<file path="src/rtl/clk_div_pkg.sv">
// Shared defaults and types for the clk_div controller.
// Channel count, divisor width, channel config record.
package clk_div_pkg;
  localparam int NCH_DEF = 4;
  localparam int CW_DEF  = 17;
  localparam int CHW     = $clog2(NCH_DEF);

  typedef struct packed {
    logic              en;
    logic [CW_DEF-1:0] div;
  } chan_cfg_t;
endpackage

</file>
<file path="src/rtl/clk_div_if.sv">
// Config request port: valid/ready handshake carrying ch, div, en.
// master = requester, slave = clk_div_ctrl.
interface clk_div_if import clk_div_pkg::*; #(
  parameter int NCH = NCH_DEF,
  parameter int CW  = CW_DEF
);
  logic                   valid;
  logic                   ready;
  logic [$clog2(NCH)-1:0] ch;
  logic [CW-1:0]          div;
  logic                   en;

  modport master (
    output valid, ch, div, en,
    input  ready
  );
  modport slave (
    input  valid, ch, div, en,
    output ready
  );
endinterface

</file>
<file path="src/rtl/clk_div_chan.sv">
// One divider channel: counter, active/shadow cfg, pending, apply.
// Ports: clk, rst, wr/wr_en/wr_div in; clk_out, tick, run, pend out.
module clk_div_chan #(
  parameter int CW = 17
) (
  input  logic          clk,
  input  logic          rst,
  input  logic          wr,
  input  logic          wr_en,
  input  logic [CW-1:0] wr_div,
  output logic          clk_out,
  output logic          tick,
  output logic          run,
  output logic          pend
);
  logic [CW-1:0] cnt_q, cnt_d;
  logic [CW-1:0] div_q, div_d;
  logic [CW-1:0] sdiv_q, sdiv_d;
  logic          en_q, en_d;
  logic          sen_q, sen_d;
  logic          pend_q, pend_d;
  logic          clk_q, clk_d;
  logic          tick_q, tick_d;
  logic          term;

  assign term = en_q && (cnt_q == div_q);

  always_comb begin
    cnt_d  = cnt_q;
    div_d  = div_q;
    sdiv_d = sdiv_q;
    en_d   = en_q;
    sen_d  = sen_q;
    pend_d = pend_q;
    clk_d  = clk_q;
    tick_d = 1'b0;
    // wr never coincides with pend_q: ready is low while pending
    if (wr) begin
      sdiv_d = wr_div;
      sen_d  = wr_en;
      pend_d = 1'b1;
    end
    unique case (1'b1)
      !en_q: begin
        cnt_d = '0;
        clk_d = 1'b0;
        if (pend_q) begin
          en_d   = sen_q;
          div_d  = sdiv_q;
          pend_d = 1'b0;
        end
      end
      term: begin
        cnt_d  = '0;
        clk_d  = ~clk_q;
        tick_d = 1'b1;
        if (pend_q) begin
          en_d   = sen_q;
          div_d  = sdiv_q;
          pend_d = 1'b0;
          // stopping: only a high clock gets its final fall
          if (!sen_q) begin
            clk_d  = 1'b0;
            tick_d = clk_q;
          end
        end
      end
      default: cnt_d = cnt_q + 1'b1;
    endcase
  end

  always_ff @(posedge clk or posedge rst) begin
    if (rst) begin
      cnt_q  <= '0;
      div_q  <= '0;
      sdiv_q <= '0;
      en_q   <= 1'b0;
      sen_q  <= 1'b0;
      pend_q <= 1'b0;
      clk_q  <= 1'b0;
      tick_q <= 1'b0;
    end else begin
      cnt_q  <= cnt_d;
      div_q  <= div_d;
      sdiv_q <= sdiv_d;
      en_q   <= en_d;
      sen_q  <= sen_d;
      pend_q <= pend_d;
      clk_q  <= clk_d;
      tick_q <= tick_d;
    end
  end

  assign clk_out = clk_q;
  assign tick    = tick_q;
  assign run     = en_q;
  assign pend    = pend_q;
endmodule

</file>
<file path="src/rtl/clk_div_ctrl.sv">
// Multi-channel clock divider: cfg port, NCH clk_div_chan instances.
// Ports: clk_in, rst, cfg (slave), clk_out, tick; run/pend if CLKDIV_STATUS_EN.
module clk_div_ctrl import clk_div_pkg::*; #(
  parameter int NCH = NCH_DEF,
  parameter int CW  = CW_DEF
) (
  input  logic           clk_in,
  input  logic           rst,
  clk_div_if.slave       cfg,
  output logic [NCH-1:0] clk_out,
  output logic [NCH-1:0] tick
`ifdef CLKDIV_STATUS_EN
  ,
  output logic [NCH-1:0] run,
  output logic [NCH-1:0] pend
`endif
);
  localparam int CHB = $clog2(NCH);

  logic [NCH-1:0] pend_w;
  logic [NCH-1:0] run_w;
  logic [NCH-1:0] wr;
  logic           hit;

  // out-of-range channels are accepted and dropped
  assign hit = int'(cfg.ch) < NCH;
  assign cfg.ready = hit ? ~pend_w[cfg.ch] : 1'b1;

  for (genvar i = 0; i < NCH; i++) begin : g_ch
    assign wr[i] = cfg.valid & cfg.ready
                 & (cfg.ch == CHB'(i));
    clk_div_chan #(.CW(CW)) u_chan (
      .clk     (clk_in),
      .rst     (rst),
      .wr      (wr[i]),
      .wr_en   (cfg.en),
      .wr_div  (cfg.div),
      .clk_out (clk_out[i]),
      .tick    (tick[i]),
      .run     (run_w[i]),
      .pend    (pend_w[i])
    );
  end

`ifdef CLKDIV_STATUS_EN
  assign run  = run_w;
  assign pend = pend_w;
`else
  logic unused_run;
  assign unused_run = ^run_w;
`endif
endmodule

</file>
<file path="src/flat_wrapper.sv">
// flat-port wrapper written by rule: the top's interface ports become plain ports
module clk_div_ctrl_flat import clk_div_pkg::*;
#(
  parameter int NCH = NCH_DEF,
  parameter int CW  = CW_DEF
)
  (clk_in, rst, clk_out, tick, cfg_valid, cfg_ch, cfg_div, cfg_en, cfg_ready);
  clk_div_if #(.NCH(NCH), .CW(CW)) cfg_i ();
  input  logic clk_in;
  input  logic rst;
  output logic [NCH-1:0] clk_out;
  output logic [NCH-1:0] tick;
  input wire logic [$bits(cfg_i.valid)-1:0] cfg_valid;
  input wire logic [$bits(cfg_i.ch)-1:0] cfg_ch;
  input wire logic [$bits(cfg_i.div)-1:0] cfg_div;
  input wire logic [$bits(cfg_i.en)-1:0] cfg_en;
  output wire logic [$bits(cfg_i.ready)-1:0] cfg_ready;
  assign cfg_i.valid = cfg_valid;
  assign cfg_i.ch = cfg_ch;
  assign cfg_i.div = cfg_div;
  assign cfg_i.en = cfg_en;
  assign cfg_ready = cfg_i.ready;
  clk_div_ctrl #(.NCH(NCH), .CW(CW)) u_core (.clk_in(clk_in), .rst(rst), .cfg(cfg_i), .clk_out(clk_out), .tick(tick));
endmodule
</file>
<file path="config.mk">
export PLATFORM = asap7
export DESIGN_NAME = clk_div_ctrl_flat
export DESIGN_NICKNAME = d
export VERILOG_FILES = /design/src/rtl/clk_div_pkg.sv /design/src/rtl/clk_div_if.sv /design/src/rtl/clk_div_chan.sv /design/src/rtl/clk_div_ctrl.sv /design/src/flat_wrapper.sv
export SDC_FILE = /design/constraint.sdc
export NUM_CORES = 1
export LEC_CHECK = 0
export CORE_MARGIN = 1
export CORE_UTILIZATION = 41
export CORNER = WC
export DETAILED_ROUTE_END_ITERATION = 16
export DONT_BUFFER_PORTS = 1
export HOLD_SLACK_MARGIN = 15.0
export PLACE_DENSITY = 0.65
export SYNTH_ARGS = -nofsm -noshare
export SYNTH_HDL_FRONTEND = slang
export SYNTH_SLANG_ARGS = --single-unit
</file>
<file path="constraint.sdc">
# times in ps, capacitances in fF
create_clock -name clk_in -period 1560 [get_ports clk_in]
set_clock_uncertainty 5 [all_clocks]
set_input_delay 78 -clock clk_in [delete_from_list [all_inputs] [get_ports clk_in]]
set_output_delay 78 -clock clk_in [all_outputs]
set_load 2 [all_outputs]
</file>
<file path="asap7_excerpts/config.mk">
# Some lines of asap7/config.mk
# A value set with ?= is a default, which the design's own settings replace.
export DONT_USE_CELLS          = *x1p*_ASAP7* *xp*_ASAP7*
export DONT_USE_CELLS          += SDF* ICG*
export PLACE_DENSITY ?= 0.60
export MIN_ROUTING_LAYER       ?= M2
export MIN_CLK_ROUTING_LAYER   ?= M4
export MAX_ROUTING_LAYER       ?= M7
</file>
<file path="asap7_excerpts/tech.lef">
# Some lines of asap7/lef/asap7_tech_1x_201209.lef
LAYER M2
  TYPE ROUTING ;
  DIRECTION HORIZONTAL ;
  WIDTH 0.018 ;
  PITCH 0.045 0.036 ;
END M2
LAYER M3
  TYPE ROUTING ;
  DIRECTION VERTICAL ;
  PITCH 0.036 ;
  WIDTH 0.018 ;
END M3
LAYER M4
  TYPE ROUTING ;
  DIRECTION HORIZONTAL ;
  PITCH 0.048 ;
  WIDTH 0.024 ;
END M4
LAYER M5
  TYPE ROUTING ;
  DIRECTION VERTICAL ;
  PITCH 0.048 ;
  WIDTH 0.024 ;
END M5
LAYER M6
  TYPE ROUTING ;
  DIRECTION HORIZONTAL ;
  PITCH 0.064 ;
  WIDTH 0.032 ;
END M6
LAYER M7
  TYPE ROUTING ;
  DIRECTION VERTICAL ;
  PITCH 0.064 ;
  WIDTH 0.032 ;
  TYPE ROUTING ;
  DIRECTION VERTICAL ;
END M7
# Some lines of asap7/lef/asap7sc7p5t_28_R_1x_220121a.lef
SITE asap7sc7p5t
  CLASS CORE ;
  SIZE 0.054 BY 0.270 ;
END asap7sc7p5t
</file>
<file path="asap7_excerpts/setRC.tcl">
# Some lines of asap7/setRC.tcl
# Resistance in kohm and capacitance in fF, per um of wire. Final timing uses extracted values instead.
set_layer_rc -layer M2 -resistance 4.62311E-02 -capacitance 1.84542E-01
set_layer_rc -layer M3 -resistance 3.63251E-02 -capacitance 1.53955E-01
set_layer_rc -layer M4 -resistance 2.03083E-02 -capacitance 1.89434E-01
set_layer_rc -layer M5 -resistance 1.93005E-02 -capacitance 1.71593E-01
set_layer_rc -layer M6 -resistance 1.18619E-02 -capacitance 1.76146E-01
set_layer_rc -layer M7 -resistance 1.25311E-02 -capacitance 1.47030E-01
set_wire_rc -signal -resistance 3.23151E-02 -capacitance 1.73323E-01
set_wire_rc -clock -resistance 5.13971E-02 -capacitance 1.44549E-01
</file>
<file path="asap7_excerpts/cells.lib">
/* An excerpt, not the whole library; the values are those that the flow read. It holds, for a
   selection of cell families, the type with the most instances after synthesis. Some cells of the
   worst setup path after layout are included. Delay tables are given for some arcs of that path,
   cut to the rows and columns near its slews and loads. Where several tables fit an arc's edges,
   the slowest sets its delay; tables that set no delay on this path are left out. Further tables
   are examples, with their first few index points only. All files have the units and conditions of
   the first. Everything else is left out. */
/* asap7/lib/NLDM/asap7sc7p5t_INVBUF_RVT_SS_nldm_220122.lib.gz */
library (asap7sc7p5t_INVBUF_RVT_SS_nldm_211120) {
  delay_model : table_lookup;
  capacitive_load_unit (1,ff);
  leakage_power_unit : "1pW";
  time_unit : "1ps";
  voltage_unit : "1V";
  input_threshold_pct_fall : 50;
  input_threshold_pct_rise : 50;
  nom_temperature : 100;
  nom_voltage : 0.63;
  output_threshold_pct_fall : 50;
  output_threshold_pct_rise : 50;
  slew_lower_threshold_pct_fall : 10;
  slew_lower_threshold_pct_rise : 10;
  slew_upper_threshold_pct_fall : 90;
  slew_upper_threshold_pct_rise : 90;
  operating_conditions (PVT_0P63V_100C) {
    process : 1;
    temperature : 100;
    voltage : 0.63;
  }
  lu_table_template (delay_template_7x7_x1) {
    variable_1 : input_net_transition;
    variable_2 : total_output_net_capacitance;
  }
  cell (BUFx2_ASAP7_75t_R) {
    area : 0.0729;
    pin (Y) {
      direction : output;
      function : "A";
      timing () {
        related_pin : "A";
        timing_sense : positive_unate;
        timing_type : combinational;
        cell_rise (delay_template_7x7_x1) {
          index_1 ("80, 160, 320");
          index_2 ("11.52, 23.04");
          values ( \
            "80.8792, 117.768", \
            "95.437, 132.318", \
            "115.442, 152.355" \
          );
        }
      }
    }
    pin (A) {
      direction : input;
      capacitance : 0.5065;
    }
  }
}
/* asap7/lib/NLDM/asap7sc7p5t_OA_RVT_SS_nldm_211120.lib.gz */
library (asap7sc7p5t_OA_RVT_SS_nldm_211120) {
  lu_table_template (delay_template_7x7_x1) {
    variable_1 : input_net_transition;
    variable_2 : total_output_net_capacitance;
  }
  cell (OA211x2_ASAP7_75t_R) {
    area : 0.11664;
    pin (Y) {
      direction : output;
      function : "(A1 * B * C) + (A2 * B * C)";
      timing () {
        related_pin : "B";
        timing_sense : positive_unate;
        timing_type : combinational;
        when : "(A1 * A2 * C)";
        cell_fall (delay_template_7x7_x1) {
          index_1 ("20, 40, 80");
          index_2 ("1.44, 2.88");
          values ( \
            "57.5715, 63.7942", \
            "64.5959, 70.8144", \
            "79.7972, 85.8514" \
          );
        }
      }
    }
    pin (A1) {
      direction : input;
      capacitance : 0.452518;
    }
    pin (A2) {
      direction : input;
      capacitance : 0.481403;
    }
    pin (B) {
      direction : input;
      capacitance : 0.364942;
    }
    pin (C) {
      direction : input;
      capacitance : 0.375156;
    }
  }
  cell (OA21x2_ASAP7_75t_R) {
    area : 0.10206;
    leakage_power () {
      value : 2495.68;
    }
    pin (Y) {
      direction : output;
      function : "(A1 * B) + (A2 * B)";
    }
    pin (A1) {
      direction : input;
      capacitance : 0.513005;
    }
    pin (A2) {
      direction : input;
      capacitance : 0.542924;
    }
    pin (B) {
      direction : input;
      capacitance : 0.531608;
    }
  }
}
/* asap7/lib/NLDM/asap7sc7p5t_SEQ_RVT_SS_nldm_220123.lib */
library (asap7sc7p5t_SEQ_RVT_SS_nldm_220123) {
  lu_table_template (delay_template_7x7) {
    variable_1 : input_net_transition;
    variable_2 : total_output_net_capacitance;
  }
  power_lut_template (passive_power_template_7x1) {
    variable_1 : input_transition_time;
  }
  cell (DFFASRHQNx1_ASAP7_75t_R) {
    area : 0.37908;
    leakage_power () {
      value : 4004.39;
    }
    pin (QN) {
      direction : output;
      function : "IQN";
      timing () {
        related_pin : "CLK";
        timing_sense : non_unate;
        timing_type : rising_edge;
        cell_rise (delay_template_7x7) {
          index_1 ("10, 20, 40, 80");
          index_2 ("5.76, 11.52, 23.04");
          values ( \
            "121.191, 159.987, 234.236", \
            "124.919, 163.711, 237.961", \
            "131.846, 170.7, 245.036", \
            "142.748, 181.592, 255.913" \
          );
        }
      }
    }
    pin (CLK) {
      direction : input;
      capacitance : 0.433982;
      internal_power () {
        when : "(!D * !RESETN * !SETN * !QN)";
        rise_power (passive_power_template_7x1) {
          index_1 ("5, 10");
          values ( \
            "0.212268, 0.210696" \
          );
        }
      }
    }
    pin (D) {
      direction : input;
      capacitance : 0.527811;
    }
    pin (RESETN) {
      direction : input;
      capacitance : 0.704025;
    }
    pin (SETN) {
      direction : input;
      capacitance : 1.02641;
    }
    ff (IQN,IQNN) {
      clear : "!SETN";
      clocked_on : "CLK";
      next_state : "!D";
      preset : "!RESETN";
    }
  }
}
/* asap7/lib/NLDM/asap7sc7p5t_SIMPLE_RVT_SS_nldm_211120.lib.gz */
library (asap7sc7p5t_SIMPLE_RVT_SS_nldm_211120) {
  lu_table_template (delay_template_7x7_x1) {
    variable_1 : input_net_transition;
    variable_2 : total_output_net_capacitance;
  }
  cell (AND3x1_ASAP7_75t_R) {
    area : 0.08748;
    leakage_power () {
      value : 1507.8;
    }
    pin (Y) {
      direction : output;
      function : "(A * B * C)";
    }
    pin (A) {
      direction : input;
      capacitance : 0.548668;
    }
    pin (B) {
      direction : input;
      capacitance : 0.511133;
    }
    pin (C) {
      direction : input;
      capacitance : 0.510343;
    }
  }
  cell (NAND2x1_ASAP7_75t_R) {
    area : 0.08748;
    leakage_power () {
      value : 1019.9;
    }
    pin (Y) {
      direction : output;
      function : "(!A) + (!B)";
      timing () {
        related_pin : "A";
        timing_sense : negative_unate;
        timing_type : combinational;
        cell_fall (delay_template_7x7_x1) {
          index_1 ("80, 160");
          index_2 ("0.72, 1.44");
          values ( \
            "23.3257, 28.7459", \
            "28.8695, 36.6375" \
          );
        }
      }
    }
    pin (A) {
      direction : input;
      capacitance : 0.924899;
    }
    pin (B) {
      direction : input;
      capacitance : 0.924444;
    }
  }
  cell (NOR2x1_ASAP7_75t_R) {
    area : 0.08748;
    pin (Y) {
      direction : output;
      function : "(!A * !B)";
      timing () {
        related_pin : "B";
        timing_sense : negative_unate;
        timing_type : combinational;
        cell_rise (delay_template_7x7_x1) {
          index_1 ("10, 20, 40");
          index_2 ("2.88, 5.76");
          values ( \
            "27.5688, 45.9378", \
            "30.6211, 48.9933", \
            "36.9603, 55.316" \
          );
        }
      }
    }
    pin (A) {
      direction : input;
      capacitance : 0.940205;
    }
    pin (B) {
      direction : input;
      capacitance : 0.955654;
    }
  }
}
</file>
# Word-level counts from Yosys, hierarchy flattened
# Cells that the tools add are included.
dict set report op_classes {
  div_mod_pow 0
  shift 0
  mul 0
  magnitude_cmp 1
  n_reduce_logical 21
  n_eq_ne 11
  muxes 74
  n_addsub 4
  n_bitwise 10
}
# cell n
set op_table {}
lappend op_table {{$mux W17} 12}
lappend op_table {{$pmux W17 S2} 4}
lappend op_table {{$add A17 B1 Y17 const B} 4}
lappend op_table {{$eq A17 B17 Y1} 4}
lappend op_table {{$mux W1} 45}
lappend op_table {{$pmux W1 S2} 12}
lappend op_table {{$ne A2 B2 Y1 const B} 4}
lappend op_table {{$reduce_and A2 Y1} 4}
lappend op_table {{$reduce_bool A2 Y1} 4}
lappend op_table {{$reduce_or A2 Y1} 4}
lappend op_table {{$and A1 B1 Y1} 5}
lappend op_table {{$not A1 Y1} 5}
lappend op_table {{$eq A2 B2 Y1 const B} 2}
lappend op_table {{$logic_and A1 B1 Y1} 4}
lappend op_table {{$logic_not A1 Y1} 4}
lappend op_table {{$lt A2 B3 Y1 const B} 1}
lappend op_table {{$bmux W1 S2} 1}
lappend op_table {{$eq A2 B1 Y1 const B} 1}
lappend op_table {{$logic_not A2 Y1} 1}
dict set report totals {
  romBits 0
  inputBits 23
  output_inout_bits 9
  mem_count 0
  latch_bits 0
  ram_bits 0
  reg_bits 224
}

# Longest topological paths before layout
dict set report depth {
  word_depth 9
  depth_mapped 8
  mapped_depth_nobuf 6
}

# By module
# From an unflattened synthesis, not the netlist that was laid out.
dict set report unflattened {
  cells_unflattened 1330
  area_unflattened_um2 191.202
}
# mod n_inst seq_area_each_um2 cells_each area_each_um2
set modules_own_cells {}
lappend modules_own_cells {clk_div_chan 4 21.228 329 47.516}
lappend modules_own_cells {clk_div_ctrl 1 0.000 14 1.137}

# Worst setup path after synthesis
# Ideal clock, no wire load.
dict set report synth_timing {
  path_kind {reg-to-reg}
  startpoint {reg u_core.g_ch[3].u_chan.cnt_q[1]}
  endpoint {reg u_core.g_ch[3].u_chan.cnt_q[15]}
  path_stages_with_launch 7
  setup_time_ps 33.3
  synth_period_minus_slack_ps 595.9
  n_path_buf 0
  arrival_ps 557.6
  required_ps 1521.7
  slack_ps 964.1
  path_cell_list {DFFASRHQNx1 -> OR5x2 -> OR5x2 -> OR5x2 -> OR3x1 -> XOR2x2 -> AND2x4}
}
dict set report synth_between {
  elab_chain_cells 4
  word_cells_on_any_way 5
  classes_between {1 x add/sub; 1 x eq/ne; 1 x mux; 2 x reduce/logical}
}
# element line_no
set synth_rtl {}
lappend synth_rtl {{from (decl)} clk_div_chan.sv:16} ;# logic [CW-1:0] cnt_q, cnt_d;
lappend synth_rtl {{from (signal assigned)} clk_div_chan.sv:83} ;# cnt_q <= cnt_d;
lappend synth_rtl {{branches (longest 3 deep; another with $add A17 B1 Y17)} --}
lappend synth_rtl {{$mux W17 (*)} clk_div_chan.sv:43} ;# unique case (1'b1)
lappend synth_rtl {{net u_core.g_ch[3].u_chan.cnt_d[15]} clk_div_chan.sv:16}
# Mark *: on every way through the listed nets, which the timed path passes.
# A chain may end at the register's enable or synchronous reset.

# Final worst setup path
dict set report layout_timing {
  startpoint {reg u_core.g_ch[3].u_chan.pend_q}
  endpoint {out cfg_ready}
}
dict set report layout_between {
  elab_chain_cells 3
}
# element line_no
set layout_rtl {}
lappend layout_rtl {{from (decl)} clk_div_chan.sv:21} ;# logic pend_q, pend_d;
lappend layout_rtl {{from (signal assigned)} clk_div_chan.sv:88} ;# pend_q <= pend_d;
lappend layout_rtl {{$bmux W1 S2} clk_div_ctrl.sv:27} ;# assign cfg.ready = hit ? ~pend_w[cfg.ch] : 1'b1;
lappend layout_rtl {{$mux W1 (not written as such)} clk_div_ctrl.sv:27}
lappend layout_rtl {{$not A1 Y1} clk_div_ctrl.sv:27}
lappend layout_rtl {{to (decl)} flat_wrapper.sv:17} ;# output wire logic [$bits(cfg_i.ready)-1:0] cfg_ready;
# No other way between the ends. The select of a mux whose other input is x is not followed.

# Use of the excerpt's cells after synthesis
# cell n total_area_um2
set synth_cells_by_type {}
lappend synth_cells_by_type {DFFASRHQNx1 224 84.914}
lappend synth_cells_by_type {OA21x2 110 11.227}
lappend synth_cells_by_type {AND3x1 108 9.448}
lappend synth_cells_by_type {NAND2x1 104 9.098}
lappend synth_cells_by_type {BUFx2 72 5.249}
lappend synth_cells_by_type {NOR2x1 10 0.875}
lappend synth_cells_by_type {OA211x2 4 0.467}
lappend synth_cells_by_type {{types not in the excerpt (24)} 505 52.634}
lappend synth_cells_by_type {{all cells} 1137 173.910}

# Cell delays on the worst setup path of the routed design
# With extracted wires. A load is pins plus wire; the timer also models wire resistance, so a delay can differ from the table's value at that load.
dict set report layout_launch {
  path_kind {reg-to-output}
  launch_clk_at_ps 147.3
}
# cell arc edges input_wire_delay_ps in_slew_ps fanout load_fF cell_delay_ps out_arrival_ps
set layout_arcs {}
lappend layout_arcs {DFFASRHQNx1 CLK->QN rise->rise 0.0 22.4 18 13.36 175.1 322.4}
lappend layout_arcs {BUFx2 A->Y rise->rise 3.5 213.3 21 17.73 118.8 444.7}
lappend layout_arcs {NAND2x1 A->Y rise->fall 5.7 143.2 2 1.05 31.0 481.4}
lappend layout_arcs {OA211x2 B->Y fall->fall 0.1 31.9 1 1.00 59.8 541.3}
lappend layout_arcs {NOR2x1 B->Y fall->rise 0.1 21.8 1 3.91 37.3 578.7}
dict set report layout_path_end {
  arrival_ps 579.8
  required_ps 1477.0
  slack_ps 897.2
}

==> flow_summary.yaml <==
yosys:
  ys_warn_count: 1
  synth_top_area_share_pct: 48.83
  synth-simple-area-share_pct: 22.69
  ys_async_sr_fraction_pct: 100.0
  synth_flop_cell: "DFFASRHQNx1"
  post-synth-top-count-cell: "DFFASRHQNx1"
  seq_area_frac_synth_pct: 48.83
  synth_comb_area_leader: "simple AND/OR/NAND/NOR gates"
  yosys_register_bits: 224
  postSynthAreaPerCell_um2: 0.1530
  synthTopCellsByCount: "224 x DFFASRHQNx1, 110 x OA21x2, 108 x AND3x1, 104 x NAND2x1, 96 x INVx1"
  synth_area_leaders: "DFFASRHQNx1 49%, OA21x2 6.5%, AND3x1 5.4%, NAND2x1 5.2%, XOR2x2 3.8%"
  yosysUniqueCellTypes: 31
  synth-compound-area-share_pct: 17.77
  synth_adder_area_share_pct: 0
  synth_area_um2: 173.9
  synth_xor_area_share_pct: 5.257
  yosys.area.top_type: "DFFASRHQNx1"
  synth_cells: 1137
route:
  drtAntennaViolNets: 0
  wl_per_cell_um: 2.219
  dr_wl_m4_um: 396
  drtPass1Iterations: 4
  num_vias: 11620
  drc_errors: 0
  wl_m3_um: 1693
  drt_iter0_markers: 299
  via_per_inst: 7.305
  wl_m2_um: 1380
  wirelength_um: 3530
die:
  fp.dieW_um: 22.60
  coreArea_um2: 415.5
  initial_core_util_pct: 41.85
  fp.dieH_um: 22.60
  die_area_um2: 510.5
  rows: 75
  ioPinCount: 32
global_routing:
  grt-ovfl-total: 0
  grt_pass1_wl_um: 5567
  grt_pass1_vias: 10570
  grt_max_degree: 84
  grt_use_total_pct: 8.301
critical_path:
  worstPathRequired_ps: 1477
  crit_type: "reg -> out"
  start_kind: "register"
  crit_fanout: 21
  reg2regPathDepth: 6
  worst_setup_path_end_kind: "output port"
  arrival_ps: 580
power:
  leakage_nw: 1866
  power_density_mw_per_mm2: 2738
  worst_ir_drop_vdd_mv: 1.086
finish:
  stdcell_count: 1591
  antennaDiodeCount: 0
  drive_above_1_share_pct: 31.16
  syn_to_final_growth_pct: 13.72
  nNetsFinal: 1446
  fillers: 2043
flow_run:
  max_cap_violations: 0
clocking:
  numCtsBuffers: 28
  cts_tree: "done"
  clkTransAtPathRegs_ps: 22
  cts.htree.levels: 1
  cts_buffer_depth: 3
  cts.sinks: 224
  clk_latency_ps: 152
  cts_root_buffer: "BUFx4"
sta:
  worst_pin_slew_ps: 284.1
  fmax_ghz: 1.509
  rsz0062_at_grt: "no"
  finalCritPeriodShare_pct: 42.49
  hold_viol: 0
  min_period_ps: 662.8
  setup_viol_count_final: 0
  drv_slew: 0
  max_slew_margin_pct: 11.23
  finalSetupTns_ps: 0
place:
  post-dp-hpwl_um: 2226
  dp_cells: 1451
  io_buffer_count: 0
  routabilityCongestion: 0.5536
worst_hold_path:
  hold_depth: 2
  hold_class: "in -> reg"
outcome:
  status: "complete, no violations"
-- final timing paths --
check / to / start / slack (ps)
max: cfg_ready / u_core.g_ch[3].u_chan.pend / 897
min: u_core.g_ch[3].u_chan.pend / cfg_ch[1] / 25
max reg2reg: u_core.g_ch[3].u_chan.div_q[3] / u_core.g_ch[3].u_chan.pend / 916
min reg2reg: u_core.g_ch[0].u_chan.div_q[7] / u_core.g_ch[0].u_chan.sdiv_q[7] / 74
max in group asynchronous: u_core.g_ch[1].u_chan.sen_q / rst / 1407
min in group asynchronous: u_core.g_ch[2].u_chan.sdiv_q[6] / rst / 44
-- layout make-up --
class | count | area (µm²) | share of cell area (%)
flip-flops and latches | 224 | 84.91 | 42.93
multi-input cells | 744 | 79.50 | 40.20
tie cells | 224 | 9.798 | 4.954
repair buffers | 105 | 7.873 | 3.981
clock buffers | 48 | 7.071 | 3.575
well taps | 150 | 4.374 | 2.212
inverters | 96 | 4.243 | 2.145
-- routing by layer --
metal / vias to the layer above / GRT usage, % / part of all wire (%)
M7: - / 0 / 0
M6: 0 / 0 / 0
M5: 0 / 1.162 / 1.7
M4: 53 / 2.551 / 11
M3: 632 / 16.00 / 48
M2: 6686 / 21.07 / 39
M1: 4251 / - / -
-- worst max-delay path, stage by stage (launching register included) --
cell and delay [ps]:
DFFASRHQNx1 175, BUFx2 119, NAND2x1 31, OA211x2 60, NOR2x1 37
-- layout by cell type, fill, tap and decap left out --
master | synthesis | routed
AND2x2 | 58 | 58
AND2x4 | 1 | 1
AND3x1 | 108 | 108
AND3x2 | 2 | 2
AND4x1 | 4 | 4
AO21x1 | 8 | 8
AO221x1 | 7 | 7
AO22x1 | 17 | 17
AOI211x1 | 1 | 1
AOI21x1 | 40 | 40
AOI221x1 | 29 | 29
BUFx10 | 0 | 2
BUFx2 | 72 | 116
BUFx24 | 0 | 1
BUFx4 | 0 | 3
BUFx5 | 0 | 1
BUFx6f | 0 | 1
BUFx8 | 0 | 29
DFFASRHQNx1 | 224 | 224
INVx1 | 96 | 95
INVx4 | 0 | 1
NAND2x1 | 104 | 104
NOR2x1 | 10 | 10
OA211x2 | 4 | 4
OA21x2 | 110 | 110
OA222x2 | 1 | 1
OA22x2 | 3 | 3
OA31x2 | 1 | 1
OAI21x1 | 19 | 19
OAI22x1 | 10 | 10
OR2x2 | 55 | 55
OR3x1 | 32 | 32
OR4x1 | 55 | 55
OR5x1 | 5 | 5
OR5x2 | 3 | 3
TIEHIx1 | 1 | 224
XNOR2x2 | 16 | 16
XOR2x2 | 41 | 41
-- through the flow --
| step | worst slack [ps] | util, % | hold WS, ps | total power [mW] | instance area [µm²] |
|---|---|---|---|---|---|
| final | 897.2 | 47.60 | 25.46 | 0.5416 | 197.8 |
| after global routing | 875.3 | 47.60 | 16.08 | 0.5617 | 197.8 |
| after CTS | 901.8 | 47.35 | 15.04 | 0.5414 | 196.8 |
| after detailed placement | 919.9 | 44.26 | 81.14 | 0.4208 | 183.9 |
| after global placement | 927.4 | 44.26 | 81.15 | 0.4180 | 183.9 |
| after floorplan | 392.0 | - | 79.09 | 0.4037 | 183.7 |
-- report_power, final --
group / leakage, nW / internal [mW] / total (mW) / switching, mW
logic: 1210 / 0.110 / 0.225 / 0.114
registers: 530 / 0.167 / 0.203 / 0.0355
clock network: 129 / 0.0660 / 0.113 / 0.0469
total: 1870 / 0.343 / 0.542 / 0.196
-- cells by family after synthesis --
kind of cell	Yosys count
other	1
AOI/OAI and AO/OA	250
and+or+nand+nor	437
buffers and inverters	168
DFF	224
xor gates and xnor gates	57
-- flip-flops by register name (all words and copies together) (netlist names) --
| signal | cells |
|---|---|
| u_core.g_ch.u_chan.run | 4 |
| u_core.g_ch.u_chan.clk_out | 4 |
| u_core.g_ch.u_chan.cnt_q | 68 |
| u_core.g_ch.u_chan.div_q | 68 |
| u_core.g_ch.u_chan.sen_q | 4 |
| u_core.g_ch.u_chan.tick | 4 |
| u_core.g_ch.u_chan.pend | 4 |
| u_core.g_ch.u_chan.sdiv_q | 68 |
-- timing repair --
action / 4_1_cts / 5_1_grt
hold buffers: 78 / 14
hold endpoints to repair: 137 / 31
setup buffers: 0 / 0
Note: power is estimated with default switching activity, not from simulation.
